<file path="src/rtl/match_window_counter_if.sv">
// Report channel of the match window counter: one-entry valid/ready result slot
// carrying the window match count and its threshold alarm.
interface match_window_counter_if #(
  parameter int unsigned CNT_W = 8
);
  logic             rep_valid;
  logic             rep_ready;
  logic [CNT_W-1:0] rep_count;
  logic             rep_alarm;

  modport master (
    output rep_valid,
    output rep_count,
    output rep_alarm,
    input  rep_ready
  );

  modport slave (
    input  rep_valid,
    input  rep_count,
    input  rep_alarm,
    output rep_ready
  );
endinterface

</file>
<file path="src/rtl/match_window_counter.sv">
// Counts detector match pulses over back-to-back WINDOW-clock windows and
// publishes each window total through a one-entry valid/ready report slot.
module match_window_counter #(
  parameter int unsigned WINDOW = 16,
  parameter int unsigned CNT_W  = 8,
  parameter int unsigned THRESH = 3
) (
  input  logic clk,
  input  logic reset_n,
  input  logic enable,
  input  logic y_in,
  input  logic ovr_clr,
  output logic overrun,
  output logic busy,
  match_window_counter_if.master rep
);

  localparam int unsigned WCNT_W = $clog2(WINDOW);
  localparam logic [WCNT_W-1:0] LAST = WCNT_W'(WINDOW - 1);

  localparam logic [0:0] IDLE  = 1'b0;
  localparam logic [0:0] COUNT = 1'b1;

  logic [0:0]        r_state;
  logic [WCNT_W-1:0] r_wcnt;
  logic [CNT_W-1:0]  r_evt;

  logic              w_win_end;
  logic              w_accept;
  logic              w_load;
  logic              w_drop;
  logic              w_alarm;
  logic [CNT_W-1:0]  w_final;

  // w_final folds in the current edge's pulse so the window-end edge counts it.
  always_comb begin
    w_final   = r_evt;
    if (y_in && (r_evt != '1)) begin
      w_final = r_evt + CNT_W'(1);
    end
    w_win_end = (r_state == COUNT) && enable && (r_wcnt == LAST);
    w_accept  = rep.rep_valid && rep.rep_ready;
    w_load    = w_win_end && (!rep.rep_valid || rep.rep_ready);
    w_drop    = w_win_end && rep.rep_valid && !rep.rep_ready;
    w_alarm   = (32'(w_final) >= THRESH);
  end

  assign busy = (r_state == COUNT);

  always_ff @(posedge clk or negedge reset_n) begin
    if (!reset_n) begin
      r_state <= IDLE;
      r_wcnt  <= '0;
      r_evt   <= '0;
    end else begin
      case (r_state)
        IDLE: begin
          r_wcnt <= '0;
          r_evt  <= '0;
          if (enable) begin
            r_state <= COUNT;
          end
        end
        default: begin
          if (!enable) begin
            r_state <= IDLE;
            r_wcnt  <= '0;
            r_evt   <= '0;
          end else if (r_wcnt == LAST) begin
            r_wcnt <= '0;
            r_evt  <= '0;
          end else begin
            r_wcnt <= r_wcnt + WCNT_W'(1);
            r_evt  <= w_final;
          end
        end
      endcase
    end
  end

  always_ff @(posedge clk or negedge reset_n) begin
    if (!reset_n) begin
      rep.rep_valid <= 1'b0;
      rep.rep_count <= '0;
      rep.rep_alarm <= 1'b0;
    end else if (w_load) begin
      rep.rep_valid <= 1'b1;
      rep.rep_count <= w_final;
      rep.rep_alarm <= w_alarm;
    end else if (w_accept) begin
      rep.rep_valid <= 1'b0;
    end
  end

  // A drop on the same edge as ovr_clr leaves the flag set.
  always_ff @(posedge clk or negedge reset_n) begin
    if (!reset_n) begin
      overrun <= 1'b0;
    end else if (w_drop) begin
      overrun <= 1'b1;
    end else if (ovr_clr) begin
      overrun <= 1'b0;
    end
  end

endmodule
</file>
<file path="src/flat_wrapper.sv">
// flat-port wrapper written by rule: the top's interface ports become plain ports
module match_window_counter_flat 
#(
  parameter int unsigned WINDOW = 16,
  parameter int unsigned CNT_W  = 8,
  parameter int unsigned THRESH = 3
)
  (clk, reset_n, enable, y_in, ovr_clr, overrun, busy, rep_rep_valid, rep_rep_count, rep_rep_alarm, rep_rep_ready);
  match_window_counter_if #(.CNT_W(CNT_W)) rep_i ();
  input  logic clk;
  input  logic reset_n;
  input  logic enable;
  input  logic y_in;
  input  logic ovr_clr;
  output logic overrun;
  output logic busy;
  output wire logic [$bits(rep_i.rep_valid)-1:0] rep_rep_valid;
  output wire logic [$bits(rep_i.rep_count)-1:0] rep_rep_count;
  output wire logic [$bits(rep_i.rep_alarm)-1:0] rep_rep_alarm;
  input wire logic [$bits(rep_i.rep_ready)-1:0] rep_rep_ready;
  assign rep_rep_valid = rep_i.rep_valid;
  assign rep_rep_count = rep_i.rep_count;
  assign rep_rep_alarm = rep_i.rep_alarm;
  assign rep_i.rep_ready = rep_rep_ready;
  match_window_counter #(.WINDOW(WINDOW), .CNT_W(CNT_W), .THRESH(THRESH)) u_core (.clk(clk), .reset_n(reset_n), .enable(enable), .y_in(y_in), .ovr_clr(ovr_clr), .overrun(overrun), .busy(busy), .rep(rep_i));
endmodule
</file>
<file path="config.mk">
export PLATFORM = asap7
export DESIGN_NAME = match_window_counter_flat
export DESIGN_NICKNAME = d
export VERILOG_FILES = /design/src/rtl/match_window_counter_if.sv /design/src/rtl/match_window_counter.sv /design/src/flat_wrapper.sv
export SDC_FILE = /design/constraint.sdc
export NUM_CORES = 1
export LEC_CHECK = 0
export BUFFER_PORTS_ARGS = -buffer_cell BUFx2_ASAP7_75t_R
export CORE_MARGIN = 1.5
export CORE_UTILIZATION = 53
export CORNER = TC
export CTS_BUF_LIST = BUFx8_ASAP7_75t_R
export DETAILED_ROUTE_END_ITERATION = 16
export PLACE_DENSITY = 0.76
export SYNTH_ARGS = -nofsm -noshare
export SYNTH_HDL_FRONTEND = slang
export SYNTH_SLANG_ARGS = --single-unit
</file>
<file path="constraint.sdc">
# times in ps, capacitances in fF
create_clock -name clk -period 300 [get_ports clk]
set_clock_uncertainty 15 [all_clocks]
set_input_delay 45 -clock clk [delete_from_list [all_inputs] [get_ports clk]]
set_output_delay 45 -clock clk [all_outputs]
set_load 10 [all_outputs]
</file>
==> results of run 1 <==
cells in the mapped netlist (all sizes together):
| cell | n |
|---|---|
| AND2 | 9 |
| AND3 | 7 |
| AND4 | 2 |
| AO21 | 5 |
| AO221 | 1 |
| AO31 | 1 |
| AOI21 | 2 |
| BUF | 5 |
| DFFASRHQN | 24 |
| INV | 23 |
| NAND2 | 12 |
| NAND3 | 1 |
| NOR2 | 1 |
| NOR3 | 1 |
| OA21 | 10 |
| OA31 | 1 |
| OAI21 | 6 |
| OR2 | 2 |
| OR3 | 7 |
| OR4 | 4 |
| TIEHI | 1 |
| XOR2 | 1 |
power groups by stage:
stage | clock network (W) | logic, W | registers (W)
2_1_floorplan | 0 | 0.0000119 | 0.0000688
3_3_place_gp | 0 | 0.0000179 | 0.0000686
3_5_place_dp | 0 | 0.0000181 | 0.0000686
4_1_cts | 0.0000746 | 0.0000190 | 0.0000670
5_1_grt | 0.0000777 | 0.0000201 | 0.0000670
6_report | 0.0000745 | 0.0000191 | 0.0000669
flip-flops by register name, indices dropped and copies added (netlist names):
register,count
u_core.rep.rep_alarm,1
u_core.r_evt,8
u_core.rep.rep_count,8
u_core.busy,1
u_core.overrun,1
u_core.rep.rep_valid,1
u_core.r_wcnt,4
kinds of logic after synthesis:
kind of cell,count (synthesis),share of synthesized area
other,1,0.00239
AND/OR/NAND/NOR,46,0.234
buffers and inverters,28,0.0933
AO/OA/AOI/OAI,26,0.163
flip-flops,24,0.498
XOR/XNOR,1,0.00877
cell type report:
class	instances	area, um^2
Fill cell	191	10.1
Clock buffer	4	0.700
Tie cell	24	1.05
Inverter	23	1.01
Multi-Input combinational cell	73	7.44
Timing Repair Buffer	31	2.41
Tap cell	42	1.22
Sequential cell	24	9.10
per-stage QoR:
step                cell area (um^2)  hold slack, ps  cells   util  setup slack (ps)
floorplan                       19.3            8.84    149      -              2.26
global placement                21.9            41.6    213  0.663              21.9
CTS                             22.9            8.00    221  0.693              11.0
detailed placement              21.9            41.6    213  0.663              13.7
finish                          22.9            7.59    221  0.693              9.56
global route                    22.9            8.88    221  0.693              5.41
metal layers:
metal / share of wire / vias up
M7: 0 / -
M3: 0.51 / 55
M5: 0.033 / 0
M2: 0.38 / 701
M4: 0.075 / 14
M6: 0 / 0
M1: - / 488
critical path, cell delays in order (launching register included):
cell,delay (ps)
DFFASRHQNx1,66
OR4x1,48
OR3x1,41
AO21x1,34
BUFx3,31
NAND2x1,13
OA21x2,24
worst min-delay path by stage:
stage                    from        endpoint  slack [ps]
5_1_grt                enable     u_core.busy           9
3_3_place_gp   u_core.overrun  u_core.overrun          42
3_5_place_dp           enable     u_core.busy          42
2_1_floorplan         reset_n     u_core.busy           9
4_1_cts                enable     u_core.busy           8
6_report               enable     u_core.busy           8
what timing repair did:
| action | CTS | global route |
|---|---|---|
| setup buffers | 0 | 0 |
| setup endpoints to repair | 0 | 0 |
| hold endpoints to repair | 7 | 0 |
| resized for setup | 0 | 0 |
| hold buffers | 4 | 0 |
==> run metrics, run 1 <==
vias=1258; WL final=332 um; DRT Pass-1 Iters=2; count of final hold-check violations=0; worst reg2reg setup slack=10 ps; VDD IR max=0.00493 V; Hold Crit Depth=2; synthesis-to-finish area growth=25.4%; largest net degree at the start of global routing=25; power share of the sequential group=0.417; switching power=0.0000434 W; # IOs=18; R2R Path End=u_core.rep.rep_count[1]; share of layout cells above drive strength 1=0.341; Synth Warn #=1; Synth Cell Area=18.3 um^2; Arr. time, crit path=304 ps; number of global-route vias before repair=1222; Iter 0 DRT Violations=11; Crit. Startpoint=u_core.r_wcnt[3]; ant diodes=0; Total Power=0.000160 W; path depth of the worst reg2reg path=6; FF+latch count, synth=24; Worst EP required=313 ps; GRT M2 Usage=0.116; worst r2r src=u_core.r_wcnt[3]; Clock transition at path regs=17 ps; Setup CP Type=flip-flop to flip-flop; minimum clock period=290 ps; hpwl dp=267 um; Die H=8.87 um; M4 Routed Length=25 um; total negative slack=0 ps; Overflow after GRT=0; Core ar.=33.1 um^2; Top Usage Layer GRT=M2; largest cells by area after synthesis=DFFASRHQNx1 50%, NAND2x1 5.7%, OA21x2 5.6%; CP Capture Point=u_core.rep.rep_count[1]; total global-route track usage=0.0535; Leakage=18.1 nW; clock power share=0.464; CP Max Fanout=8; Cell Rows=21; RD Place Congestion=0.481; final slew viol count=0; Total Nets Final=186; Synth area leader=DFFASRHQNx1; Worst-Skew Late Latency=46 ps; M4 usage=0.0183; combinational power share=0.119; Tcrit/Tclk final=0.968; Yosys top cell area share=0.498; Residual DRC=0; CP startpoint kind=flip-flop; RSZ-0062 raised after global routing=false; worst-margin pin slew=102 ps; register area share after synthesis=0.498; CTS Buf Count=3; M3 usage=0.110; switching share of power=0.270; CTS tree=done; status=complete, no violations; Root Driver=BUFx8; vias per cell=5.69; Crit. End Element=flip-flop; initial core utilization=0.553; PwrDens=7000 mW/mm^2; commonest cells after routing, fill and taps aside=24 x DFFASRHQNx1, 24 x TIEHIx1, 23 x INVx1; max-cap violations=0; M2 wire length=126 um; Die X=8.87 um; I/O Buffers=17; Distinct cells, synth=25; first-pass GRT wire length=544 um; Mapped Cells=126; WL M3=169 um; routed len/inst=1.50 um; Setup violations, final=0; Die ar.=78.7 um^2; worst rel slew slack=0.680; Power Internal=0.000117 W; Max clock buf depth=2; antenna-violating nets left=0; # clock sinks=24; htree depth=1; hold crit path type=input pin to flip-flop; Mean Syn Cell Area=0.145 um^2; f_max=3440 MHz
No activity file was read; power rests on OpenSTA's default activity.
==> run 2: changes to the inputs <==
Settings changed: ABC_AREA set to 1.
==> run 2 against run 1 <==
Compared with the run above: synthesized cell count grew 4.8%; worst setup slack better by 7.4 ps; power fell by 15%; via count shrank 6.2%; count of clock-buffer cells in the layout decreased by 1; register-to-register slack better by 7 ps; first-iteration DRC count grew to 2.6 times the previous value; critical path depth up 1; area after synthesis decreased by 0.56%.
==> run metrics, run 2 <==
PwrDens=6160 mW/mm^2 (-12%); worst rel slew slack=0.674 (-0.00671); post-CTS sizing=0 (unchanged); Layout fillers=177 (-7.3%); hold_sp=enable; first-pass GRT wire length=475 um (-13%); ant diodes=0 (unchanged); Clock transition at path regs=18 ps (about the same); DRT Pass-1 Iters=3 (+1); worst reg2reg setup slack=17 ps (+7 ps); initial core utilization=0.550 (-0.00308); Synth Warn #=1 (unchanged); Placement Setup Slack=19.6 ps (+5.92 ps); M2 wire length=106 um (-16%); htree depth=1 (unchanged); Hold Crit Endpoint=u_core.busy; Setup violations, final=0 (unchanged); Async SR Flop Fraction=1.00 (unchanged); f_max=3530 MHz (+2.6%); register area share after synthesis=0.500 (+0.00279); path depth of the worst reg2reg path=7 (+1); CTS Buf Count=3 (unchanged); Worst EP required=313 ps (about the same); Crit. End Element=flip-flop; worst-margin pin slew=104 ps (+2.15 ps); routed len/inst=1.30 um (-13%); share of layout cells above drive strength 1=0.249 (-0.0922); Tcrit/Tclk final=0.943 (-0.0248); CP Max Fanout=7 (-1); R2R Path End=u_core.rep.rep_count[0]; CTS tree=done; Arr. time, crit path=296 ps (-8 ps); WL M3=146 um (-14%); most common cell after layout, fill and taps aside=INVx1; total negative slack=0 ps (unchanged); Placed Cells=213 (unchanged); DR top layer=M5; vias=1180 (-6.2%); Total Nets Final=184 (-1.1%); Post-Layout Cell Count=219 (-0.90%); final slew viol count=0 (unchanged); total global-route track usage=0.0465 (-0.00703); vias per cell=5.39 (-5.3%); Max clock buf depth=2 (unchanged); Worst path slowest cell=DFFASRHQNx1; Cell Rows=21 (unchanged); top flop regs=u_core.r_evt (8), u_core.rep.rep_count (8), u_core.r_wcnt (4); Mean Syn Cell Area=0.138 um^2 (-5.1%); commonest cells after routing, fill and taps aside=28 x INVx1, 24 x DFFASRHQNx1, 24 x TIEHIx1; Leakage=16.3 nW (-10%); Iter 0 DRT Violations=29 (+18); # clock sinks=24 (unchanged); fin util=0.673 (-0.0198); Die X=8.86 um (-0.19%); Die H=8.86 um (-0.19%); number of global-route vias before repair=1123 (-8.1%); final worst slack=17.0 ps (+7.45 ps); combinational power share=0.088 (-0.031); hold crit path type=input pin to flip-flop; FF+latch count, synth=24 (unchanged); count of final hold-check violations=0 (unchanged); Residual DRC=0 (unchanged); Hold Crit Depth=2 (unchanged); Worst-Skew Late Latency=46 ps (about the same); largest cells by area after synthesis=DFFASRHQNx1 50%, NOR2x1 8.2%, INVx1 6.7%; switching share of power=0.289 (+0.0191); M4 Routed Length=23 um (-8.0%); status=complete, no violations; clock power share=0.478 (+0.014); worst r2r src=u_core.r_wcnt[0]; minimum clock period=283 ps (-7.45 ps); Core ar.=33.1 um^2 (unchanged); antenna-violating nets left=0 (unchanged); Yosys top cell area share=0.500 (+0.00279); Setup CP Type=flip-flop to flip-flop; hpwl dp=230 um (-14%); synthesis-to-finish area growth=22.5%; ys flop type=DFFASRHQNx1; largest net degree at the start of global routing=25 (unchanged); Commonest cells post-synth=28 x INVx1, 24 x DFFASRHQNx1, 17 x NOR2x1, 10 x AND2x2, 10 x NAND2x1; RD Place Congestion=0.494 (+2.7%); Distinct cells, synth=22 (-12%); power share of the sequential group=0.434 (+0.017); RSZ-0062 raised after global routing=false; Die ar.=78.4 um^2 (-0.38%); CP startpoint kind=flip-flop; switching power=0.0000397 W (-8.6%); slowest cell delay on critical path=71 ps (+5 ps); most common cell in the netlist=INVx1; max-cap violations=0 (unchanged); I/O Buffers=17 (unchanged); VDD IR max=0.00468 V (-5.0%); Synth Cell Area=18.2 um^2 (-0.56%); Root Driver=BUFx8; Power Internal=0.0000974 W (-17%); crit path cell chain=OR2x6 > NOR2x2 > AND3x2 > OAI21x1 > BUFx3 > NOR2x1 > AO21x1; Overflow after GRT=0 (unchanged); # IOs=18 (unchanged); Mapped Cells=132 (+4.8%); WL final=285 um (-14%); Synth area leader=DFFASRHQNx1
## run 2: changes by cell type in the layout (fill, tap and decap cells not counted), moves of 5 or more
cell    before  now
INVx1       23   28
BUFx3       10    1
NOR2x1       1   17
OR3x1        6    1
OA21x2      10    3
## run 2: worst max-delay path by stage
stage | start | to | slack [ps] | cells after the start
final | u_core.r_wcnt[0] | u_core.rep.rep_count[0] | 17 | 7
after floorplan | u_core.busy | u_core.rep.rep_alarm | 31 | 7
after CTS | u_core.r_wcnt[0] | u_core.rep.rep_count[0] | 19 | 7
after detailed placement | u_core.r_wcnt[0] | u_core.rep.rep_count[5] | 20 | 7
after global placement | u_core.r_evt[2] | u_core.rep.rep_count[7] | 25 | 7
after global routing | u_core.r_wcnt[0] | u_core.rep.rep_count[0] | 11 | 7
## run 2: repair_timing
| item | CTS | global route |
|---|---|---|
| hold buffers | 2 | 0 |
| endpoints found under the setup margin | 0 | 0 |
| endpoints found under the hold margin | 5 | 0 |
| setup buffers | 0 | 0 |
## run 2: per-layer routing
| layer | track usage | vias to the layer above |
|---|---|---|
| M6 | 0 | 0 |
| M5 | 0.0151 | 0 |
| M2 | 0.103 | 637 |
| M1 | - | 468 |
| M4 | 0.0157 | 15 |
| M7 | 0 | - |
| M3 | 0.0928 | 60 |
## run 2: cells by family (layout without fill, tap and decap cells)
| kind of cell | after synthesis | after routing | synth area share |
|---|---|---|---|
| and+or+nand+nor | 50 | 50 | 0.258 |
| AOI/OAI and AO/OA | 25 | 25 | 0.153 |
| other | 1 | 24 | 0.00241 |
| DFF | 24 | 24 | 0.500 |
| buffers and inverters | 32 | 54 | 0.0858 |
## run 2: area by class of cell
class                           instances  area, um^2  area share
Clock buffer                            3       0.525      0.0236
Clock inverter                          1      0.0729     0.00327
Inverter                               30        1.34      0.0602
Multi-Input combinational cell         75        7.48       0.336
Sequential cell                        24        9.10       0.409
Tap cell                               42        1.22      0.0550
Tie cell                               24        1.05      0.0472
Timing Repair Buffer                   20        1.47      0.0661
## run 2: worst max-delay path, delay by kind of cell, from the launching register on
kind,cells,cell delay [ps]
compound gates,2,45
buf+inv,1,34
flops,1,71
simple gates,4,97
## run 2: per-stage QoR
stage	power, W	instance area (um^2)	hold WS, ps
after detailed placement	0.0000726	21.5	38.1
after global placement	0.0000725	21.5	38.3
final	0.000137	22.3	3.37
after global routing	0.000141	22.3	2.84
after floorplan	0.0000690	19.2	8.84
after CTS	0.000138	22.3	3.56
## run 2: power groups by stage
| stage | sequential, W | combinational [W] | clock (W) |
|---|---|---|---|
| 3_5_place_dp | 0.0000611 | 0.0000115 | 0 |
| 4_1_cts | 0.0000596 | 0.0000120 | 0.0000661 |
| 3_3_place_gp | 0.0000611 | 0.0000114 | 0 |
| 5_1_grt | 0.0000594 | 0.0000129 | 0.0000692 |
| 6_report | 0.0000595 | 0.0000120 | 0.0000655 |
| 2_1_floorplan | 0.0000611 | 0.00000798 | 0 |
==> run 3: changes to the inputs <==
Settings changed: CORE_UTILIZATION 53 to 50, PLACE_DENSITY 0.76 to 0.73.
==> run 3 against run 2 <==
Compared with the run above: cell area is 0.46% higher; count of clock-buffer cells in the layout is 1 higher; die area up 4.0%; worst setup slack improved by 7.6 ps; wire length grew 1.1%; flip-flop and latch count unchanged; combinational power about the same; critical endpoint is now u_core.rep.rep_alarm; sequential share of layout area decreased by 0.19 points; sequential power barely moved; first-iteration DRC count down 3.4%; core utilization shrank 1.5 points.
==> run metrics, run 3 (same netlist as run 2, synthesis figures left out) <==
Setup CP Type=flip-flop to flip-flop; CTS Buf Count=3 (unchanged); WL final=288 um (+1.1%); post-CTS sizing=0 (unchanged); VDD IR max=0.00244 V (-48%); I/O Buffers=17 (unchanged); Worst Hold Margin=4.43 ps (+1.06 ps); Leakage=16.4 nW (+1.0%); Total Power=0.000145 W (+5.9%); CP Max Fanout=11 (+4); antenna-violating nets left=0 (unchanged); status=complete, no violations; Setup violations, final=0 (unchanged); stages on the worst setup path=7 (unchanged); Overflow after GRT=0 (unchanged); Crit. End Element=flip-flop; Post-CTS Setup Inserts=0 (unchanged); Worst-Skew Late Latency=45 ps (about the same); total negative slack=0 ps (unchanged); Arr. time, crit path=287 ps (-9 ps); Final Cell Area=22.4 um^2 (+0.46%); total global-route track usage=0.0476 (+0.00110); ant diodes=0 (unchanged); vias per cell=5.35 (-0.76%); Worst EP required=312 ps (about the same); Max clock buf depth=2 (unchanged); Clock transition at path regs=17 ps (about the same); DRT Pass-1 Iters=2 (-1); worst-margin pin slew=103 ps (-1.75 ps); routed len/inst=1.32 um (+1.1%); path depth of the worst reg2reg path=7 (unchanged); htree depth=1 (unchanged); Core ar.=34.0 um^2 (+2.8%); minimum clock period=275 ps (-7.64 ps); Hold Crit Depth=2 (unchanged); Cell Rows=21 (unchanged); Residual DRC=0 (unchanged); Die X=9.03 um (+2.0%); slowest cell delay on critical path=71 ps (about the same); Layout fillers=199 (+12%); # clock sinks=24 (unchanged); Tcrit/Tclk final=0.918 (-0.0255); number of global-route vias before repair=1153 (+2.7%); Total Nets Final=184 (unchanged); fin util=0.658 (-0.0152); Iter 0 DRT Violations=28 (-3.4%); # hold bufs at CTS=2 (unchanged); synthesis-to-finish area growth=23.0%; first-pass GRT wire length=495 um (+4.2%); RSZ-0062 raised after global routing=false; Die ar.=81.5 um^2 (+4.0%); CTS tree=done; initial core utilization=0.535 (-0.0149); DP Area=21.5 um^2 (unchanged); Buf+Inv Stages, Crit Path=1 (unchanged); RD Place Congestion=0.493 (-0.24%); worst rel slew slack=0.679 (+0.00547); CP top delay family=simple AND/OR/NAND/NOR gates; final slew viol count=0 (unchanged); largest net degree at the start of global routing=25 (unchanged); commonest cells after routing, fill and taps aside=28 x INVx1, 24 x DFFASRHQNx1, 24 x TIEHIx1; Root Driver=BUFx8; PwrDens=6490 mW/mm^2 (+5.5%); hold crit path type=input pin to flip-flop; most common cell after layout, fill and taps aside=INVx1; crit path cell chain=OR2x6 > NOR2x2 > AND3x2 > OAI21x1 > BUFx3 > AND2x2 > AOI21x1; Die H=9.03 um (+2.0%); max-cap violations=0 (unchanged); # IOs=18 (unchanged); f_max=3630 MHz (+2.8%); hpwl dp=232 um (+0.69%); count of final hold-check violations=0 (unchanged); CP startpoint kind=flip-flop; Worst path slowest cell=DFFASRHQNx1; vias=1171 (-0.76%); share of layout cells above drive strength 1=0.249 (unchanged); top flop regs=u_core.r_evt (8), u_core.rep.rep_count (8), u_core.r_wcnt (4)
## run 3: worst reg2reg max path, delay by kind of cell (launching register included)
| kind | cells | stage delay, ps |
|---|---|---|
| and+or+nand+nor | 4 | 112 |
| DFF | 1 | 71 |
| buffers and inverters | 1 | 30 |
| AOI/OAI and AO/OA | 2 | 28 |
## run 3: path summary, 6_finish.rpt
kind                                          from                      end  slack, ps
max                               u_core.r_wcnt[0]     u_core.rep.rep_alarm         25
min                                         enable              u_core.busy          4
max reg2reg                       u_core.r_wcnt[0]     u_core.rep.rep_alarm         25
min reg2reg                u_core.rep.rep_count[5]  u_core.rep.rep_count[5]         41
max in group asynchronous                  reset_n          u_core.r_evt[1]        232
min in group asynchronous                  reset_n         u_core.r_wcnt[0]         14
## run 3: power breakdown
| part | total (W) | internal, W | switching (W) |
|---|---|---|---|
| sequential | 0.0000596 | 0.0000588 | 0.000000745 |
| clock | 0.0000735 | 0.0000452 | 0.0000283 |
| combinational | 0.0000121 | 0.00000311 | 0.00000896 |
## run 3: through the flow
step / worst slack [ps] / std cells
final: 24.7 / 219
after CTS: 24.6 / 219
after detailed placement: 23.0 / 213
after global placement: 29.6 / 213
after floorplan: 31.3 / 155
after global routing: 14.8 / 219
## run 3: per-layer routing
metal	up-vias	routed length, um	GRT usage
M1	468	-	-
M4	18	23	0.0171
M3	59	148	0.0940
M7	-	0	0
M2	626	103	0.104
M6	0	0	0
M5	0	14	0.0188
## run 3: area by class of cell
type / count / area [um^2] / share of cell area
repair buffers: 20 / 1.47 / 0.0658
inverters: 30 / 1.34 / 0.0600
tie cells: 24 / 1.05 / 0.0469
multi-input cells: 75 / 7.48 / 0.334
clock buffers: 4 / 0.700 / 0.0313
flip-flops and latches: 24 / 9.10 / 0.407
well taps: 42 / 1.22 / 0.0548
